### src/rtl/ace_ctrl_pkg.sv
// Shared opcode, state encodings and sizing helper for the ACE master-port controller.
package ace_ctrl_pkg;

  localparam int unsigned OP_W = 2;

  // Cache request opcodes; OP_RESERVED is rejected with err.
  typedef enum logic [OP_W-1:0] {
    OP_READ_SHARED = 2'd0,
    OP_MAKE_UNIQUE = 2'd1,
    OP_WRITE_CLEAN = 2'd2,
    OP_RESERVED    = 2'd3
  } ace_op_t;

  // Request channel FSM.
  typedef enum logic [2:0] {
    RQ_IDLE = 3'd0,
    RQ_AR   = 3'd1,
    RQ_R    = 3'd2,
    RQ_AW   = 3'd3,
    RQ_W    = 3'd4,
    RQ_B    = 3'd5
  } req_state_t;

  // Snoop channel FSM.
  typedef enum logic [1:0] {
    S_IDLE   = 2'd0,
    S_LOOKUP = 2'd1,
    S_RESP   = 2'd2
  } snoop_state_t;

  // Index width for a counter over n values, never below one bit.
  function automatic int unsigned idx_width(input int unsigned n);
    return (n > 1) ? $clog2(n) : 1;
  endfunction

endpackage

### src/rtl/ace_snoop_fsm.sv
// Snoop side of the ACE port: AC accept, tag lookup, CR response and optional CD burst.
module ace_snoop_fsm
  import ace_ctrl_pkg::*;
#(
  parameter int unsigned BURST_LEN = 4,
  localparam int unsigned BEAT_W = idx_width(BURST_LEN)
) (
  input  logic              clk,
  input  logic              rst_n,
  input  logic              AC_VALID,
  output logic              AC_READY,
  output logic              CR_VALID,
  input  logic              CR_READY,
  output logic              CD_VALID,
  input  logic              CD_READY,
  output logic              CD_LAST,
  output logic              ac_enable,
  input  logic              snoop_miss,
  input  logic              invalid,
  input  logic              response,
  input  logic              response_data,
  output logic [BEAT_W-1:0] snoop_beat
);

  localparam logic [BEAT_W-1:0] BEAT_LAST = BEAT_W'(BURST_LEN - 1);

  snoop_state_t      state_q, state_d;
  logic              need_q, need_d;
  logic              cr_done_q, cr_done_d;
  logic              cd_done_q, cd_done_d;
  logic [BEAT_W-1:0] sbeat_q, sbeat_d;
  logic              cr_fin, cd_fin;

  // The CR response itself is not encoded here; only the data decision matters.
  logic unused_response;
  assign unused_response = response;

  assign snoop_beat = sbeat_q;

  // State and completion-flag registers.
  always_ff @(posedge clk or negedge rst_n) begin
    if (!rst_n) begin
      state_q   <= S_IDLE;
      need_q    <= 1'b0;
      cr_done_q <= 1'b0;
      cd_done_q <= 1'b0;
      sbeat_q   <= '0;
    end else begin
      state_q   <= state_d;
      need_q    <= need_d;
      cr_done_q <= cr_done_d;
      cd_done_q <= cd_done_d;
      sbeat_q   <= sbeat_d;
    end
  end

  // Next-state and Moore outputs; CR and CD finish independently.
  always_comb begin
    state_d   = state_q;
    need_d    = need_q;
    cr_done_d = cr_done_q;
    cd_done_d = cd_done_q;
    sbeat_d   = sbeat_q;
    AC_READY  = 1'b0;
    ac_enable = 1'b0;
    CR_VALID  = 1'b0;
    CD_VALID  = 1'b0;
    CD_LAST   = 1'b0;
    cr_fin    = 1'b0;
    cd_fin    = 1'b0;

    case (state_q)
      S_IDLE: begin
        AC_READY = 1'b1;
        if (AC_VALID) begin
          ac_enable = 1'b1;
          state_d   = S_LOOKUP;
        end
      end

      S_LOOKUP: begin
        need_d    = response_data & ~(snoop_miss | invalid);
        cr_done_d = 1'b0;
        cd_done_d = ~need_d;
        sbeat_d   = '0;
        state_d   = S_RESP;
      end

      S_RESP: begin
        CR_VALID = ~cr_done_q;
        CD_VALID = need_q & ~cd_done_q;
        CD_LAST  = CD_VALID & (sbeat_q == BEAT_LAST);
        if (CD_VALID && CD_READY) begin
          sbeat_d = (sbeat_q == BEAT_LAST) ? '0 : sbeat_q + BEAT_W'(1);
        end
        cr_fin    = cr_done_q | (CR_VALID & CR_READY);
        cd_fin    = cd_done_q | (CD_VALID & CD_READY & CD_LAST);
        cr_done_d = cr_fin;
        cd_done_d = cd_fin;
        if (cr_fin && cd_fin) begin
          state_d = S_IDLE;
        end
      end

      default: state_d = S_IDLE;
    endcase
  end

endmodule

### src/rtl/ace_port_ctrl.sv
// ACE master-port controller: request FSM with bounded retry plus an independent snoop FSM.
module ace_port_ctrl
  import ace_ctrl_pkg::*;
#(
  parameter int unsigned BURST_LEN = 4,
  parameter int unsigned MAX_RETRY = 3,
  localparam int unsigned BEAT_W = idx_width(BURST_LEN)
) (
  input  logic              clk,
  input  logic              rst_n,
  input  logic              req_valid,
  input  logic [OP_W-1:0]   req_op,
  output logic              req_ready,
  output logic              done,
  output logic              err,
  output logic [OP_W-1:0]   op_o,
  output logic [BEAT_W-1:0] beat,
  output logic              read_resp_en,
  input  logic              B_okay,
  input  logic              R_okay,
  output logic              AW_VALID,
  input  logic              AW_READY,
  output logic              W_VALID,
  input  logic              W_READY,
  output logic              W_LAST,
  input  logic              B_VALID,
  output logic              B_READY,
  output logic              AR_VALID,
  input  logic              AR_READY,
  input  logic              R_VALID,
  output logic              R_READY,
  input  logic              R_LAST,
  input  logic              AC_VALID,
  output logic              AC_READY,
  output logic              CR_VALID,
  input  logic              CR_READY,
  output logic              CD_VALID,
  input  logic              CD_READY,
  output logic              CD_LAST,
  output logic              ac_enable,
  input  logic              snoop_miss,
  input  logic              invalid,
  input  logic              response,
  input  logic              response_data,
  output logic [BEAT_W-1:0] snoop_beat
);

  localparam int unsigned       RETRY_W   = idx_width(MAX_RETRY + 1);
  localparam logic [BEAT_W-1:0]  BEAT_LAST = BEAT_W'(BURST_LEN - 1);
  localparam logic [RETRY_W-1:0] RETRY_LIM = RETRY_W'(MAX_RETRY);

  req_state_t         state_q, state_d;
  logic [OP_W-1:0]    op_q, op_d;
  logic [BEAT_W-1:0]  beat_q, beat_d, beat_inc;
  logic [RETRY_W-1:0] retry_q, retry_d;
  logic               fail_q, fail_d, fail_now;
  logic               done_q, done_d;
  logic               err_q, err_d;

  assign done     = done_q;
  assign err      = err_q;
  assign op_o     = op_q;
  assign beat     = beat_q;
  assign beat_inc = (beat_q == BEAT_LAST) ? '0 : beat_q + BEAT_W'(1);

  // Request state, counters and completion pulses.
  always_ff @(posedge clk or negedge rst_n) begin
    if (!rst_n) begin
      state_q <= RQ_IDLE;
      op_q    <= '0;
      beat_q  <= '0;
      retry_q <= '0;
      fail_q  <= 1'b0;
      done_q  <= 1'b0;
      err_q   <= 1'b0;
    end else begin
      state_q <= state_d;
      op_q    <= op_d;
      beat_q  <= beat_d;
      retry_q <= retry_d;
      fail_q  <= fail_d;
      done_q  <= done_d;
      err_q   <= err_d;
    end
  end

  // Request next-state; a failed burst retries from its address phase until the limit.
  always_comb begin
    state_d      = state_q;
    op_d         = op_q;
    beat_d       = beat_q;
    retry_d      = retry_q;
    fail_d       = fail_q;
    done_d       = 1'b0;
    err_d        = 1'b0;
    fail_now     = 1'b0;
    req_ready    = 1'b0;
    AR_VALID     = 1'b0;
    R_READY      = 1'b0;
    AW_VALID     = 1'b0;
    W_VALID      = 1'b0;
    W_LAST       = 1'b0;
    B_READY      = 1'b0;
    read_resp_en = 1'b0;

    case (state_q)
      RQ_IDLE: begin
        req_ready = 1'b1;
        if (req_valid) begin
          op_d    = req_op;
          retry_d = '0;
          beat_d  = '0;
          fail_d  = 1'b0;
          case (ace_op_t'(req_op))
            OP_READ_SHARED, OP_MAKE_UNIQUE: state_d = RQ_AR;
            OP_WRITE_CLEAN:                 state_d = RQ_AW;
            default:                        err_d   = 1'b1;
          endcase
        end
      end

      RQ_AR: begin
        AR_VALID = 1'b1;
        if (AR_READY) state_d = RQ_R;
      end

      RQ_R: begin
        R_READY = 1'b1;
        if (R_VALID) begin
          read_resp_en = 1'b1;
          beat_d       = beat_inc;
          fail_now     = fail_q | ~R_okay;
          fail_d       = fail_now;
          if (R_LAST) begin
            if (!fail_now) begin
              done_d  = 1'b1;
              state_d = RQ_IDLE;
            end else if (retry_q < RETRY_LIM) begin
              retry_d = retry_q + RETRY_W'(1);
              beat_d  = '0;
              fail_d  = 1'b0;
              state_d = RQ_AR;
            end else begin
              err_d   = 1'b1;
              state_d = RQ_IDLE;
            end
          end
        end
      end

      RQ_AW: begin
        AW_VALID = 1'b1;
        if (AW_READY) state_d = RQ_W;
      end

      RQ_W: begin
        W_VALID = 1'b1;
        W_LAST  = (beat_q == BEAT_LAST);
        if (W_READY) begin
          beat_d = beat_inc;
          if (W_LAST) state_d = RQ_B;
        end
      end

      RQ_B: begin
        B_READY = 1'b1;
        if (B_VALID) begin
          fail_now = ~B_okay;
          if (!fail_now) begin
            done_d  = 1'b1;
            state_d = RQ_IDLE;
          end else if (retry_q < RETRY_LIM) begin
            retry_d = retry_q + RETRY_W'(1);
            beat_d  = '0;
            fail_d  = 1'b0;
            state_d = RQ_AW;
          end else begin
            err_d   = 1'b1;
            state_d = RQ_IDLE;
          end
        end
      end

      default: state_d = RQ_IDLE;
    endcase
  end

  // Snoop channels run on their own FSM, decoupled from request traffic.
  ace_snoop_fsm #(
    .BURST_LEN(BURST_LEN)
  ) u_snoop (
    .clk          (clk),
    .rst_n        (rst_n),
    .AC_VALID     (AC_VALID),
    .AC_READY     (AC_READY),
    .CR_VALID     (CR_VALID),
    .CR_READY     (CR_READY),
    .CD_VALID     (CD_VALID),
    .CD_READY     (CD_READY),
    .CD_LAST      (CD_LAST),
    .ac_enable    (ac_enable),
    .snoop_miss   (snoop_miss),
    .invalid      (invalid),
    .response     (response),
    .response_data(response_data),
    .snoop_beat   (snoop_beat)
  );

endmodule

### config.mk
export PLATFORM = asap7
export DESIGN_NAME = ace_port_ctrl
export DESIGN_NICKNAME = d
export VERILOG_FILES = /design/src/rtl/ace_ctrl_pkg.sv /design/src/rtl/ace_snoop_fsm.sv /design/src/rtl/ace_port_ctrl.sv
export SDC_FILE = /design/constraint.sdc
export NUM_CORES = 1
export LEC_CHECK = 0
export BUFFER_PORTS_ARGS = -buffer_cell BUFx4_ASAP7_75t_R
export CAP_MARGIN = 20
export CORE_MARGIN = 1.2
export CORE_UTILIZATION = 53
export CORNER = BC
export DETAILED_ROUTE_END_ITERATION = 6
export PLACE_DENSITY = 0.88
export SETUP_SLACK_MARGIN = 40.0
export SLEW_MARGIN = 20
export SYNTH_ARGS = -nofsm -noshare
export SYNTH_HDL_FRONTEND = slang
export SYNTH_SLANG_ARGS = --single-unit
### constraint.sdc
# times in ps, capacitances in fF
create_clock -name clk -period 245 [get_ports clk]
set_clock_uncertainty 15 [all_clocks]
set_input_delay 49 -clock clk [delete_from_list [all_inputs] [get_ports clk]]
set_output_delay 49 -clock clk [all_outputs]
set_load 1 [all_outputs]
After elaboration in Yosys (flattened, before gate mapping)
Cells that the tools add are included.
{ "classes": {"n_reduce_logical": 17, "div": 0, "magnitude_cmp": 1, "n_mux": 77, "eq_ne": 26, "bitwise": 15, "n_mul": 0, "add_sub_neg": 3, "shift": 0} }
{ "op_table": {"columns": ["operator", "count"], "rows": [
  ["$mux W2", 22],
  ["$mux W1", 36],
  ["$mux W3", 8],
  ["$ne A2 B2 Y1 const B", 12],
  ["$pmux W3 S6", 1],
  ["$reduce_and A7 Y1", 2],
  ["$pmux W2 S3", 2],
  ["$reduce_and A9 Y1", 1],
  ["$eq A2 B2 Y1 const B", 4],
  ["$pmux W2 S4", 1],
  ["$add A2 B1 Y2 const B", 3],
  ["$and A1 B1 Y1", 6],
  ["$eq A3 B2 Y1 const B", 2],
  ["$eq A3 B3 Y1 const B", 2],
  ["$pmux W1 S2", 3],
  ["$pmux W1 S3", 2],
  ["$pmux W3 S2", 1],
  ["$reduce_and A2 Y1", 3],
  ["$reduce_and A6 Y1", 1],
  ["$not A1 Y1", 5],
  ["$eq A2 B1 Y1 const B", 2],
  ["$logic_not A2 Y1", 2],
  ["$ne A2 B1 Y1 const B", 2],
  ["$or A1 B1 Y1", 4],
  ["11 further kinds", 12]
]} }
{ "totals": {"output_inout_bits": 21, "romBits": 0, "ff_bits": 19, "latch_bits": 0, "memories": 0, "mem_bits_rw": 0, "wordCells": 151} }

Longest topological paths before layout
Gate-level depths: netlist (run 1).
{ "logic_depth": {"word_depth": 8, "depth_mapped": 7, "ltp_nobuf": 6} }

Modules after synthesis
A second synthesis (run 1) with hierarchy kept.
{ "unflattened": {"hier_cells": 150, "hier_area_um2": 20.018} }
{ "modules_own_cells": {"columns": ["module", "cells_each", "area_each_um2", "instances"], "rows": [
  ["ace_port_ctrl", 108, 14.011, 1],
  ["ace_snoop_fsm", 42, 6.007, 1]
]} }

Worst setup path before layout (run 1)
No wires, ideal clock.
{ "synth_timing": {"kind": "flip-flop to flip-flop", "from": "register state_q[2]", "to": "register retry_q[1]", "arrival_time_ps": 180.8, "required_ps": 214.4, "path_buffers": 0, "stages_incl_launch_ff": 6, "setup_ps": 15.6, "path_slack_ps": 33.5, "period_less_slack_ps": 211.5, "path_cell_list": "DFFASRHQNx1 > AND2x4 > OA211x2 > OR5x1 > OR3x1 > AOI22x1"} }
{ "synth_between": {"elab_chain_len": 3} }
{ "synth_rtl": {"columns": ["element", "line", "source"], "rows": [
  ["start: declaration", "ace_port_ctrl.sv:52", "req_state_t state_q, state_d;"],
  ["start signal: assignment", "ace_port_ctrl.sv:77", "state_q <= state_d;"],
  ["$eq A3 B2 Y1, or another cell as far along", "ace_port_ctrl.sv:106", "case (state_q)"],
  ["$ne A2 B2 Y1 (no source line) / $reduce_bool A3 Y1 (equally long branches)", null, null],
  ["$reduce_and A7 Y1 (no source line)", null, null],
  ["end signal: assignment", "ace_port_ctrl.sv:80", "retry_q <= retry_d;"],
  ["end: declaration", "ace_port_ctrl.sv:55", "logic [RETRY_W-1:0] retry_q, retry_d;"]
]} }
Parallel ways exist; a longest one is shown, timed or not.
A chain may end at the register's enable or synchronous reset.

Worst setup path after layout (run 1)
{ "layout_timing": {"from": "register state_q[0]", "to": "register retry_q[1]"} }
Same word-level chain as after synthesis.

==> out/summary.txt, run 1 <==
Worst Path Buf+Inv: 2
Nets: 275
Synth warn: 1
Top cell type's share of synthesized area: 0.364
Grt total ovfl: 0
CP max stage delay: 54 ps
Status: complete, no violations
Cells after Synth: 161
Clock Latency Late Sink: 35 ps
Max-slew headroom: 0.858
Gr usage total: 0.0973
M3 usage in global routing: 0.218
Max Root-Sink Buffers: 2
Fraction of layout cells with a size suffix above 1: 0.465
Filler-free cell count of the finished design: 298
Hold slack: 9.71 ps
Ys async rst share: 1.00
Seq/Total Area, Yosys: 0.364
Initial Util: 0.551
Slew Limit Fails: 0
Number of global-route vias before repair: 1906
Slowest CP cell: DFFASRHQNx1
Via count: 2014
CTS Buf Count: 3
Largest delay share family, worst path: simple AND/OR/NAND/NOR gates
RSZ-0062 raised after global routing: yes
Most frequent cell after synthesis: INVx1
Top post-synthesis cells by area: DFFASRHQNx1 (36%), INVx1 (6.4%), AND3x1 (5.7%)
Synth unique cells: 32
Min cycle time layout: 237 ps
Worst path depth: 7
Max Cap Viol: 0
Worst setup EP type: register
Yosys top cell by area: DFFASRHQNx1
Hold Crit Class: in2async
Slew @ Worst Pin: 45.4 ps
Worst-path fanout max: 6
Critical path origin: state_q[0]$_DFFE_PN0P_
Ratio of final minimum period to clock period: 0.966
FF-to-FF Start: state_q[0]$_DFFE_PN0P_
Clock Sinks: 19
Worst reg-to-reg path cell count: 7
P&R area growth vs syn: 53.6%
Placed Area: 25.8 sq um
Post-DP HPWL: 360 um
Setup WS pre-CTS: 10.9 ps
Worst setup endpoint: retry_q[1]$_DFFE_PN0P_
Synth cell count leaders: INVx1 (29), DFFASRHQNx1 (19), AND3x1 (13)
Drt initial violations: 42
Leakage power: 18.0 nW
Drt wl/cell: 1.87 um
Largest net degree at the start of global routing: 20
DRT Wirelength: 557 um
Die area: 72.4 sq um
M2 Track Usage GR: 0.190
Worst ir drop on vdd: 10700 uV
# H-tree levels: 1
PD cells: 37700 mW/mm^2
Die Height: 8.51 um
Core area: 35.9 sq um
Arrival @ worst endpoint: 243 ps
Die Span X: 8.51 um
PortBufs: 39
GR Util M4: 0.0207
Final WS setup: 8.26 ps
Endpoint of the lowest-slack register-to-register path: retry_q[1]$_DFFE_PN0P_
FP Rows: 22
Drt pass-1 iters: 2
# setup viols final: 0
TritonCTS clock tree: done
Most used DFF post-synth: DFFASRHQNx1
RD Place Congestion: 0.499
Sum Neg Setup Slack: 0 ps
R2R setup slack: 8 ps
First-pass GRT wire length: 864 um
Hold Vio Cnt, Final: 0
WP data required: 251 ps
Antenna Cells: 0
Critical path class: reg2reg
Synthesized area: 19.8 sq um
Grt peak-use layer: M3
Antenna-violating nets left: 0
Worst-path clk slew: 26 ps
Worst path cell trace: BUFx3 > BUFx6f > AND2x4 > OA211x2 > OR5x1 > OR3x1 > AOI22x1
Final instance area: 30.4 sq um
Root buf cell: BUFx2
DR DRC count: 0
Fmax: 4220 MHz
Seq cells post-synth: 19
# IOs: 41
Avg Cell Area, Syn: 0.123 sq um
CP Launch Type: register
Placed cells: 261
Via density per instance: 6.76
## worst min path at each step
stage,from,to,slack [ps],depth (start not counted)
after floorplan,rst_n,beat[0]$_DFFE_PN0P_,17,0
after global placement,u_snoop.cr_done_q$_DFFE_PN0P_,u_snoop.cr_done_q$_DFFE_PN0P_,29,1
after detailed placement,u_snoop.cr_done_q$_DFFE_PN0P_,u_snoop.cr_done_q$_DFFE_PN0P_,30,1
after CTS,rst_n,u_snoop.snoop_beat[1]$_DFFE_PN0P_,11,2
after global routing,rst_n,u_snoop.snoop_beat[1]$_DFFE_PN0P_,10,2
final,rst_n,u_snoop.snoop_beat[1]$_DFFE_PN0P_,10,2
## metal layers
metal | part of all wire | wire length [um] | vias up
M3 | 0.51 | 284 | 185
M6 | 0 | 0 | 0
M4 | 0.11 | 61 | 34
M2 | 0.31 | 173 | 1063
M1 | - | - | 732
M7 | 0 | 0 | -
M5 | 0.066 | 37 | 0
## power breakdown
group          internal, mW  total [mW]  switching, mW
Combinational         0.462       0.834          0.372
Sequential            0.176       0.229         0.0530
Clock                0.0442      0.0831         0.0389
## sequential cells by signal, indices dropped and copies added (netlist names)
name                flops
u_snoop.state_q         2
op_o                    2
state_q                 3
done                    1
beat                    2
u_snoop.cd_done_q       1
err                     1
u_snoop.cr_done_q       1
fail_q                  1
u_snoop.need_q          1
u_snoop.snoop_beat      2
retry_q                 2
## placed cells by master, fill, tap and decap left out
master / instances
BUFx4: 29
BUFx3: 27
INVx1: 25
DFFASRHQNx1: 19
TIEHIx1: 19
AND2x2: 11
BUFx6f: 11
AND3x1: 10
OR3x1: 9
BUFx4f: 9
AO21x1: 8
AND4x1: 7
NOR2x1: 6
NAND2x1: 6
OA211x2: 6
OA21x2: 6
INVx2: 4
OAI21x1: 4
AOI21x1: 4
BUFx2: 4
AND3x4: 3
OR5x1: 3
OR4x1: 3
AO32x1: 2
AO221x1: 2
AND5x1: 2
OR2x2: 2
OAI22x1: 2
AND2x4: 1
AO33x2: 1
INVx4: 1
NOR3x1: 1
NAND3x1: 1
AOI211x1: 1
NOR2x2: 1
AOI22x1: 1
AO22x1: 1
MAJx2: 1
BUFx12: 1
## worst register-to-register path, stage by stage (launching register included)
cell	delay (ps)
DFFASRHQNx1	54
BUFx3	20
BUFx6f	12
AND2x4	14
OA211x2	29
OR5x1	40
OR3x1	27
AOI22x1	11
## cell families after synthesis
kind of cell,share of synthesized area
AO/OA/AOI/OAI,0.220
adder cells (fa/ha/maj),0.00663
buffers and inverters,0.0899
flip-flops,0.364
other,0.00221
AND/OR/NAND/NOR,0.317
## repair_timing
action | CTS | global route
endpoints found under the setup margin | 20 | 22
setup buffers | 22 | 10
cloned | 0 | 0
hold buffers | 1 | 0
gates resized for setup | 26 | 10
hold endpoints to repair | 1 | 0
pin swaps | 9 | 4
## layout make-up
| type | instances | area, sq um |
|---|---|---|
| Inverter | 30 | 1.41 |
| Tap cell | 44 | 1.28 |
| Sequential cell | 19 | 7.20 |
| Timing Repair Buffer | 77 | 8.05 |
| Multi-Input combinational cell | 105 | 11.2 |
| Clock buffer | 4 | 0.452 |
| Tie cell | 19 | 0.831 |
| Fill cell | 150 | 5.53 |
## per-stage QoR
stage	total power, mW	utilization
after floorplan	0.694	-
after global placement	0.819	0.719
after detailed placement	0.830	0.719
after CTS	1.06	0.813
after global routing	1.18	0.846
final	1.15	0.846
Note: power is estimated with default switching activity, not from simulation.
==> run 2: changes to the inputs <==
--- a/config.mk
+++ b/config.mk
@@ -8,10 +8,11 @@
 export BUFFER_PORTS_ARGS = -buffer_cell BUFx4_ASAP7_75t_R
 export CAP_MARGIN = 20
 export CORE_MARGIN = 1.2
-export CORE_UTILIZATION = 53
+export CORE_UTILIZATION = 55
 export CORNER = BC
+export CTS_BUF_LIST = BUFx2_ASAP7_75t_R BUFx4_ASAP7_75t_R BUFx8_ASAP7_75t_R
 export DETAILED_ROUTE_END_ITERATION = 6
-export PLACE_DENSITY = 0.88
+export PLACE_DENSITY = 0.9
 export SETUP_SLACK_MARGIN = 40.0
 export SLEW_MARGIN = 20
 export SYNTH_ARGS = -nofsm -noshare
==> run 2 against run 1 <==
  * Design area is 1.5% lower
  * Hold slack improved by 0.43 ps
  * Die area is 2.6% lower
  * Global-route usage is 0.22 points lower
  * Routed wire length increased by 3.8%
  * Sequential power is 2% higher
  * Register-to-register slack better by 9 ps
  * Sequential share of layout area grew 0.37 points
  * Combinational power down 1%
  * Critical path type is now reg2out
  * Largest cell class unchanged
==> out/summary.txt, run 2 (same netlist as run 1, synthesis figures left out) <==
Core area: 33.7 sq um (was 35.9 sq um)
Worst setup EP type: output port (was register)
Gr usage total: 0.0950 (was 0.0973)
RD Place Congestion: 0.518 (was 0.499)
Antenna-violating nets left: 0 (unchanged)
Hold Crit Class: in2async (unchanged)
Placed Area: 25.8 sq um (about the same)
Critical path class: reg2out (was reg2reg)
Layout Utilization: 0.889 (was 0.846)
PD cells: 37300 mW/mm^2 (was 37700 mW/mm^2)
Nets: 270 (was 275)
Max-slew headroom: 0.855 (was 0.858)
Via count: 2059 (was 2014)
Via density per instance: 7.08 (was 6.76)
Sum Neg Setup Slack: 0 ps (unchanged)
Fraction of layout cells with a size suffix above 1: 0.458 (was 0.465)
M2 wire length: 173 um (unchanged)
Worst path cell trace: INVx1 > OR3x1 > INVx1 > BUFx4 (was BUFx3 > BUFx6f > AND2x4 > OA211x2 > OR5x1 > OR3x1 > AOI22x1)
Endpoint of the lowest-slack register-to-register path: state_q[2]$_DFFE_PN0P_ (was retry_q[1]$_DFFE_PN0P_)
Post-DP HPWL: 364 um (was 360 um)
Largest net degree at the start of global routing: 20 (unchanged)
Slew @ Worst Pin: 46.4 ps (was 45.4 ps)
Die Height: 8.40 um (was 8.51 um)
Worst reg-to-reg path cell count: 8 (was 7)
Arrival @ worst endpoint: 173 ps (was 243 ps)
Min cycle time layout: 237 ps (about the same)
R2R setup slack: 17 ps (was 8 ps)
Status: complete, no violations (unchanged)
Commonest non-fill, non-tap cell in the layout: BUFx4 (unchanged)
Clock Latency Late Sink: 35 ps (about the same)
Ratio of final minimum period to clock period: 0.967 (was 0.966)
Critical path's most frequent cell: INVx1
TritonCTS clock tree: done (unchanged)
Register bank with the most flops: state_q (unchanged)
DR DRC count: 0 (unchanged)
Die area: 70.5 sq um (was 72.4 sq um)
Filler-free cell count of the finished design: 291 (was 298)
Placed cells: 259 (was 261)
WP data required: 181 ps (was 251 ps)
P&R area growth vs syn: 51.3% (was 53.6%)
Setup WS pre-CTS: 22.5 ps (was 10.9 ps)
CP max stage delay: 56 ps (was 54 ps)
Clock Sinks: 19 (unchanged)
# IOs: 41 (unchanged)
Max Cap Viol: 0 (unchanged)
CP Launch Type: register (unchanged)
Leakage power: 18.0 nW (about the same)
Final instance area: 29.9 sq um (was 30.4 sq um)
First-pass GRT wire length: 828 um (was 864 um)
CTS Buf Count: 3 (unchanged)
Fmax: 4220 MHz (about the same)
Worst ir drop on vdd: 10500 uV (was 10700 uV)
PortBufs: 39 (unchanged)
# H-tree levels: 1 (unchanged)
FP Rows: 21 (was 22)
Drt initial violations: 48 (was 42)
RSZ-0062 raised after global routing: yes (unchanged)
M4 routed wirelength: 73 um (was 61 um)
Final WS setup: 8.15 ps (was 8.26 ps)
M3 WL: 295 um (was 284 um)
Die Span X: 8.40 um (was 8.51 um)
Drt wl/cell: 1.99 um (was 1.87 um)
Grt total ovfl: 0 (unchanged)
Initial Util: 0.587 (was 0.551)
Worst-path clk slew: 25 ps (was 26 ps)
# fillers: 118 (was 150)
Max reg flops: 3 (unchanged)
Worst-path fanout max: 7 (was 6)
Number of global-route vias before repair: 1800 (was 1906)
Most frequent cells in the layout: BUFx4 (28), INVx1 (25), BUFx3 (25) (was BUFx4 (29), BUFx3 (27), INVx1 (25))
Drt pass-1 iters: 2 (unchanged)
Root buf cell: BUFx2 (unchanged)
Antenna Cells: 0 (unchanged)
Hold Vio Cnt, Final: 0 (unchanged)
DRT Wirelength: 578 um (was 557 um)
# setup viols final: 0 (unchanged)
Slowest CP cell: DFFASRHQNx1 (unchanged)
FF-to-FF Start: state_q[2]$_DFFE_PN0P_ (was state_q[0]$_DFFE_PN0P_)
Slew Limit Fails: 0 (unchanged)
Max Root-Sink Buffers: 2 (unchanged)
-- run 2: cell types whose count changed in the layout (fill, tap and decap cells not counted), moves of 2 or more --
| cell | before | now |
|---|---|---|
| BUFx6f | 11 | 13 |
| AND2x4 | 1 | 4 |
| AND2x2 | 11 | 8 |
| BUFx4f | 9 | 5 |
| BUFx3 | 27 | 25 |
-- run 2: area by class of cell --
| class | instances | area (sq um) | share of cell area |
|---|---|---|---|
| inverter | 30 | 1.39 | 0.0463 |
| tie | 19 | 0.831 | 0.0278 |
| clock buffer | 4 | 0.292 | 0.00974 |
| sequential | 19 | 7.20 | 0.241 |
| tap | 42 | 1.22 | 0.0409 |
| timing repair buffer | 72 | 7.60 | 0.254 |
| multi-input combinational | 105 | 11.4 | 0.381 |
-- run 2: worst max-delay path by stage --
| stage | cells past startpoint | slack [ps] | start | end |
|---|---|---|---|---|
| finish | 4 | 8 | state_q[2]$_DFFE_PN0P_ | AW_VALID |
| global route | 4 | 4 | state_q[2]$_DFFE_PN0P_ | AW_VALID |
| CTS | 5 | 11 | state_q[2]$_DFFE_PN0P_ | W_LAST |
| detailed placement | 5 | 23 | state_q[2]$_DFFE_PN0P_ | retry_q[1]$_DFFE_PN0P_ |
| global placement | 5 | 24 | state_q[2]$_DFFE_PN0P_ | retry_q[1]$_DFFE_PN0P_ |
| floorplan | 5 | 34 | state_q[2]$_DFFE_PN0P_ | retry_q[1]$_DFFE_PN0P_ |
-- run 2: report_power, final --
group,internal [mW],total [mW],switching (mW)
sequential,0.176,0.233,0.0572
clock,0.0218,0.0590,0.0371
combinational,0.449,0.825,0.376
-- run 2: per-stage QoR --
stage / hold slack (ps) / power [mW]
after floorplan: 17.1 / 0.694
after global placement: 29.0 / 0.819
after detailed placement: 30.1 / 0.831
after CTS: 0.148 / 1.01
after global routing: 10.5 / 1.15
final: 10.1 / 1.12
-- run 2: timing repair --
item,4_1_cts,5_1_grt
hold buffers,0,1
setup buffers,19,8
setup endpoints to repair,18,22
endpoints found under the hold margin,0,4
pin swaps,10,10
gates resized for setup,19,22
-- run 2: routing by layer --
layer,GRT usage,share of wire
M7,0,0
M6,0,0
M5,0.0479,0.061
M4,0.0239,0.13
M3,0.207,0.51
M2,0.185,0.30
-- run 2: critical path: cells and delay by family (launching register included) --
family        cells  cell delay [ps]
buf+inv           3               51
flops             1               56
simple gates      1               30
==> run 3: changes to the inputs <==
--- a/config.mk
+++ b/config.mk
@@ -12,9 +12,8 @@
 export CORNER = BC
 export CTS_BUF_LIST = BUFx2_ASAP7_75t_R BUFx4_ASAP7_75t_R BUFx8_ASAP7_75t_R
 export DETAILED_ROUTE_END_ITERATION = 6
-export PLACE_DENSITY = 0.9
+export PLACE_DENSITY = 0.83
 export SETUP_SLACK_MARGIN = 40.0
-export SLEW_MARGIN = 20
 export SYNTH_ARGS = -nofsm -noshare
 export SYNTH_HDL_FRONTEND = slang
 export SYNTH_SLANG_ARGS = --single-unit
==> run 3 against run 2 <==
  * First-iteration DRC count fell by 6.3%
  * Clock-buffer cell count shrank 1
  * Combinational power increased by 16%
  * Highest routed layer unchanged
  * Critical endpoint unchanged
==> out/summary.txt, run 3 (same netlist as run 1, synthesis figures left out) <==
Sw frac: 0.421 (about the same)
Fmax: 4200 MHz (was 4220 MHz)
Hold Vio Cnt, Final: 0 (unchanged)
RSZ-0062 raised after global routing: yes (unchanged)
Sw power: 0.526 mW (was 0.470 mW)
Post-DP HPWL: 366 um (was 364 um)
Slew Limit Fails: 0 (unchanged)
Sum Neg Setup Slack: 0 ps (unchanged)
CTS Buf Count: 3 (unchanged)
Int Pwr: 0.723 mW (was 0.647 mW)
Critical path class: reg2out (unchanged)
Worst ir drop on vdd: 9630 uV (was 10500 uV)
Min cycle time layout: 238 ps (was 237 ps)
Final WS setup: 7.18 ps (was 8.15 ps)
Arrival @ worst endpoint: 174 ps (was 173 ps)
RD Place Congestion: 0.534 (was 0.518)
Gr usage total: 0.118 (was 0.0950)
FP Rows: 21 (unchanged)
DR DRC count: 0 (unchanged)
Die area: 70.5 sq um (unchanged)
PD cells: 39400 mW/mm^2 (was 37300 mW/mm^2)
M2 wire length: 210 um (was 173 um)
# IOs: 41 (unchanged)
Hold slack: 9.86 ps (was 10.1 ps)
Slew @ Worst Pin: 47.0 ps (was 46.4 ps)
Antenna Cells: 0 (unchanged)
CP Launch Type: register (unchanged)
Antenna-violating nets left: 0 (unchanged)
Register bank with the most flops: state_q (unchanged)
Worst setup EP type: output port (unchanged)
Status: complete, no violations (unchanged)
Power Total: 1.25 mW (was 1.12 mW)
Core area: 33.7 sq um (unchanged)
WP data required: 181 ps (about the same)
Die Span X: 8.40 um (unchanged)
Critical path origin: state_q[1]$_DFFE_PN0P_ (was state_q[2]$_DFFE_PN0P_)
FF-to-FF Start: state_q[0]$_DFFE_PN0P_ (was state_q[2]$_DFFE_PN0P_)
Max reg flops: 3 (unchanged)
M4 routed wirelength: 132 um (was 73 um)
Max Cap Viol: 0 (unchanged)
Ratio of final minimum period to clock period: 0.971 (was 0.967)
Max-slew headroom: 0.853 (was 0.855)
Comb pwr share: 0.764 (was 0.739)
P&R area growth vs syn: 60.4% (was 51.3%)
Die Height: 8.40 um (unchanged)
Fraction of layout cells with a size suffix above 1: 0.500 (was 0.458)
Grt total ovfl: 0 (unchanged)
Setup WS pre-CTS: 15.1 ps (was 22.5 ps)
Worst-path fanout max: 4 (was 7)
# setup viols final: 0 (unchanged)
Via density per instance: 7.42 (was 7.08)
Initial Util: 0.587 (unchanged)
Root buf cell: BUFx2 (unchanged)
PortBufs: 39 (unchanged)
Layout Utilization: 0.942 (was 0.889)
Drt pass-1 iters: 4 (was 2)
M3 WL: 383 um (was 295 um)
Clock Latency Late Sink: 37 ps (was 35 ps)
Worst-path clk slew: 27 ps (was 25 ps)
First-pass GRT wire length: 1010 um (was 828 um)
# H-tree levels: 1 (unchanged)
Clock share of power: 0.048 (was 0.053)
Leakage power: 19.4 nW (was 18.0 nW)
CP max stage delay: 50 ps (was 56 ps)
Drt wl/cell: 2.55 um (was 1.99 um)
Nets: 285 (was 270)
DRT Wirelength: 781 um (was 578 um)
Commonest non-fill, non-tap cell in the layout: BUFx3 (was BUFx4)
Worst path cell trace: BUFx3 > BUFx6f > OR3x1 > INVx1 > BUFx4f (was INVx1 > OR3x1 > INVx1 > BUFx4)
TritonCTS clock tree: done (unchanged)
Slowest CP cell: DFFASRHQNx1 (unchanged)
Clock Sinks: 19 (unchanged)
Drt initial violations: 45 (was 48)
Number of global-route vias before repair: 1981 (was 1800)
Max Root-Sink Buffers: 2 (unchanged)
Largest net degree at the start of global routing: 20 (unchanged)
Most frequent cells in the layout: BUFx3 (35), BUFx4 (26), INVx1 (24) (was BUFx4 (28), INVx1 (25), BUFx3 (25))
Via count: 2272 (was 2059)
Register share of total power: 0.188 (was 0.209)
Hold Crit Class: in2async (unchanged)
[run 3: through the flow]
step                instance area (sq um)  instances
floorplan                            20.6        179
global placement                     25.8        259
detailed placement                   25.8        259
CTS                                  30.4        297
global route                         31.7        306
finish                               31.7        306
[run 3: worst max-delay path, delay by kind of cell (launching register included)]
kind          cells  cell delay, ps
flops             1              50
simple gates      1              26
buf+inv           4              59
[run 3: final timing paths]
| kind | end | slack, ps | cells past startpoint |
|---|---|---|---|
| max in group asynchronous | u_snoop.state_q[0]$_DFFE_PN0P_ | 193 | 2 |
| max | AW_VALID | 7 | 5 |
| min | retry_q[0]$_DFFE_PN0P_ | 10 | 2 |
| min reg2reg | u_snoop.cr_done_q$_DFFE_PN0P_ | 30 | 1 |
| min in group clk | u_snoop.state_q[0]$_DFFE_PN0P_ | 13 | 2 |
| max reg2reg | retry_q[1]$_DFFE_PN0P_ | 8 | 6 |
[run 3: timing repair]
item	in CTS	in global routing
pin swaps	22	15
setup endpoints to repair	21	23
hold buffers	0	1
gates resized for setup	38	17
setup buffers	34	8
hold endpoints to repair	0	19
[run 3: final cells by class]
type                       instances  area (sq um)
multi-input combinational        105          11.6
timing repair buffer              87          9.20
sequential                        19          7.20
fill                              79          1.95
inverter                          30          1.40
tap                               42          1.22
tie                               19         0.831
clock buffer                       3         0.219
clock inverter                     1        0.0583
[run 3: power by group through the flow]
stage / combinational [mW] / clock [mW] / sequential (mW)
3_3_place_gp: 0.577 / 0 / 0.242
2_1_floorplan: 0.464 / 0 / 0.230
3_5_place_dp: 0.585 / 0 / 0.243
4_1_cts: 0.834 / 0.0559 / 0.228
6_report: 0.955 / 0.0597 / 0.235
5_1_grt: 0.976 / 0.0620 / 0.237
[run 3: layer usage]
metal / track usage / vias to the layer above / share of wire
M7: 0 / - / 0
M6: 0 / 0 / 0
M5: 0.0436 / 0 / 0.069
M4: 0.0423 / 55 / 0.17
M3: 0.241 / 300 / 0.49
M2: 0.250 / 1165 / 0.27
M1: - / 752 / -
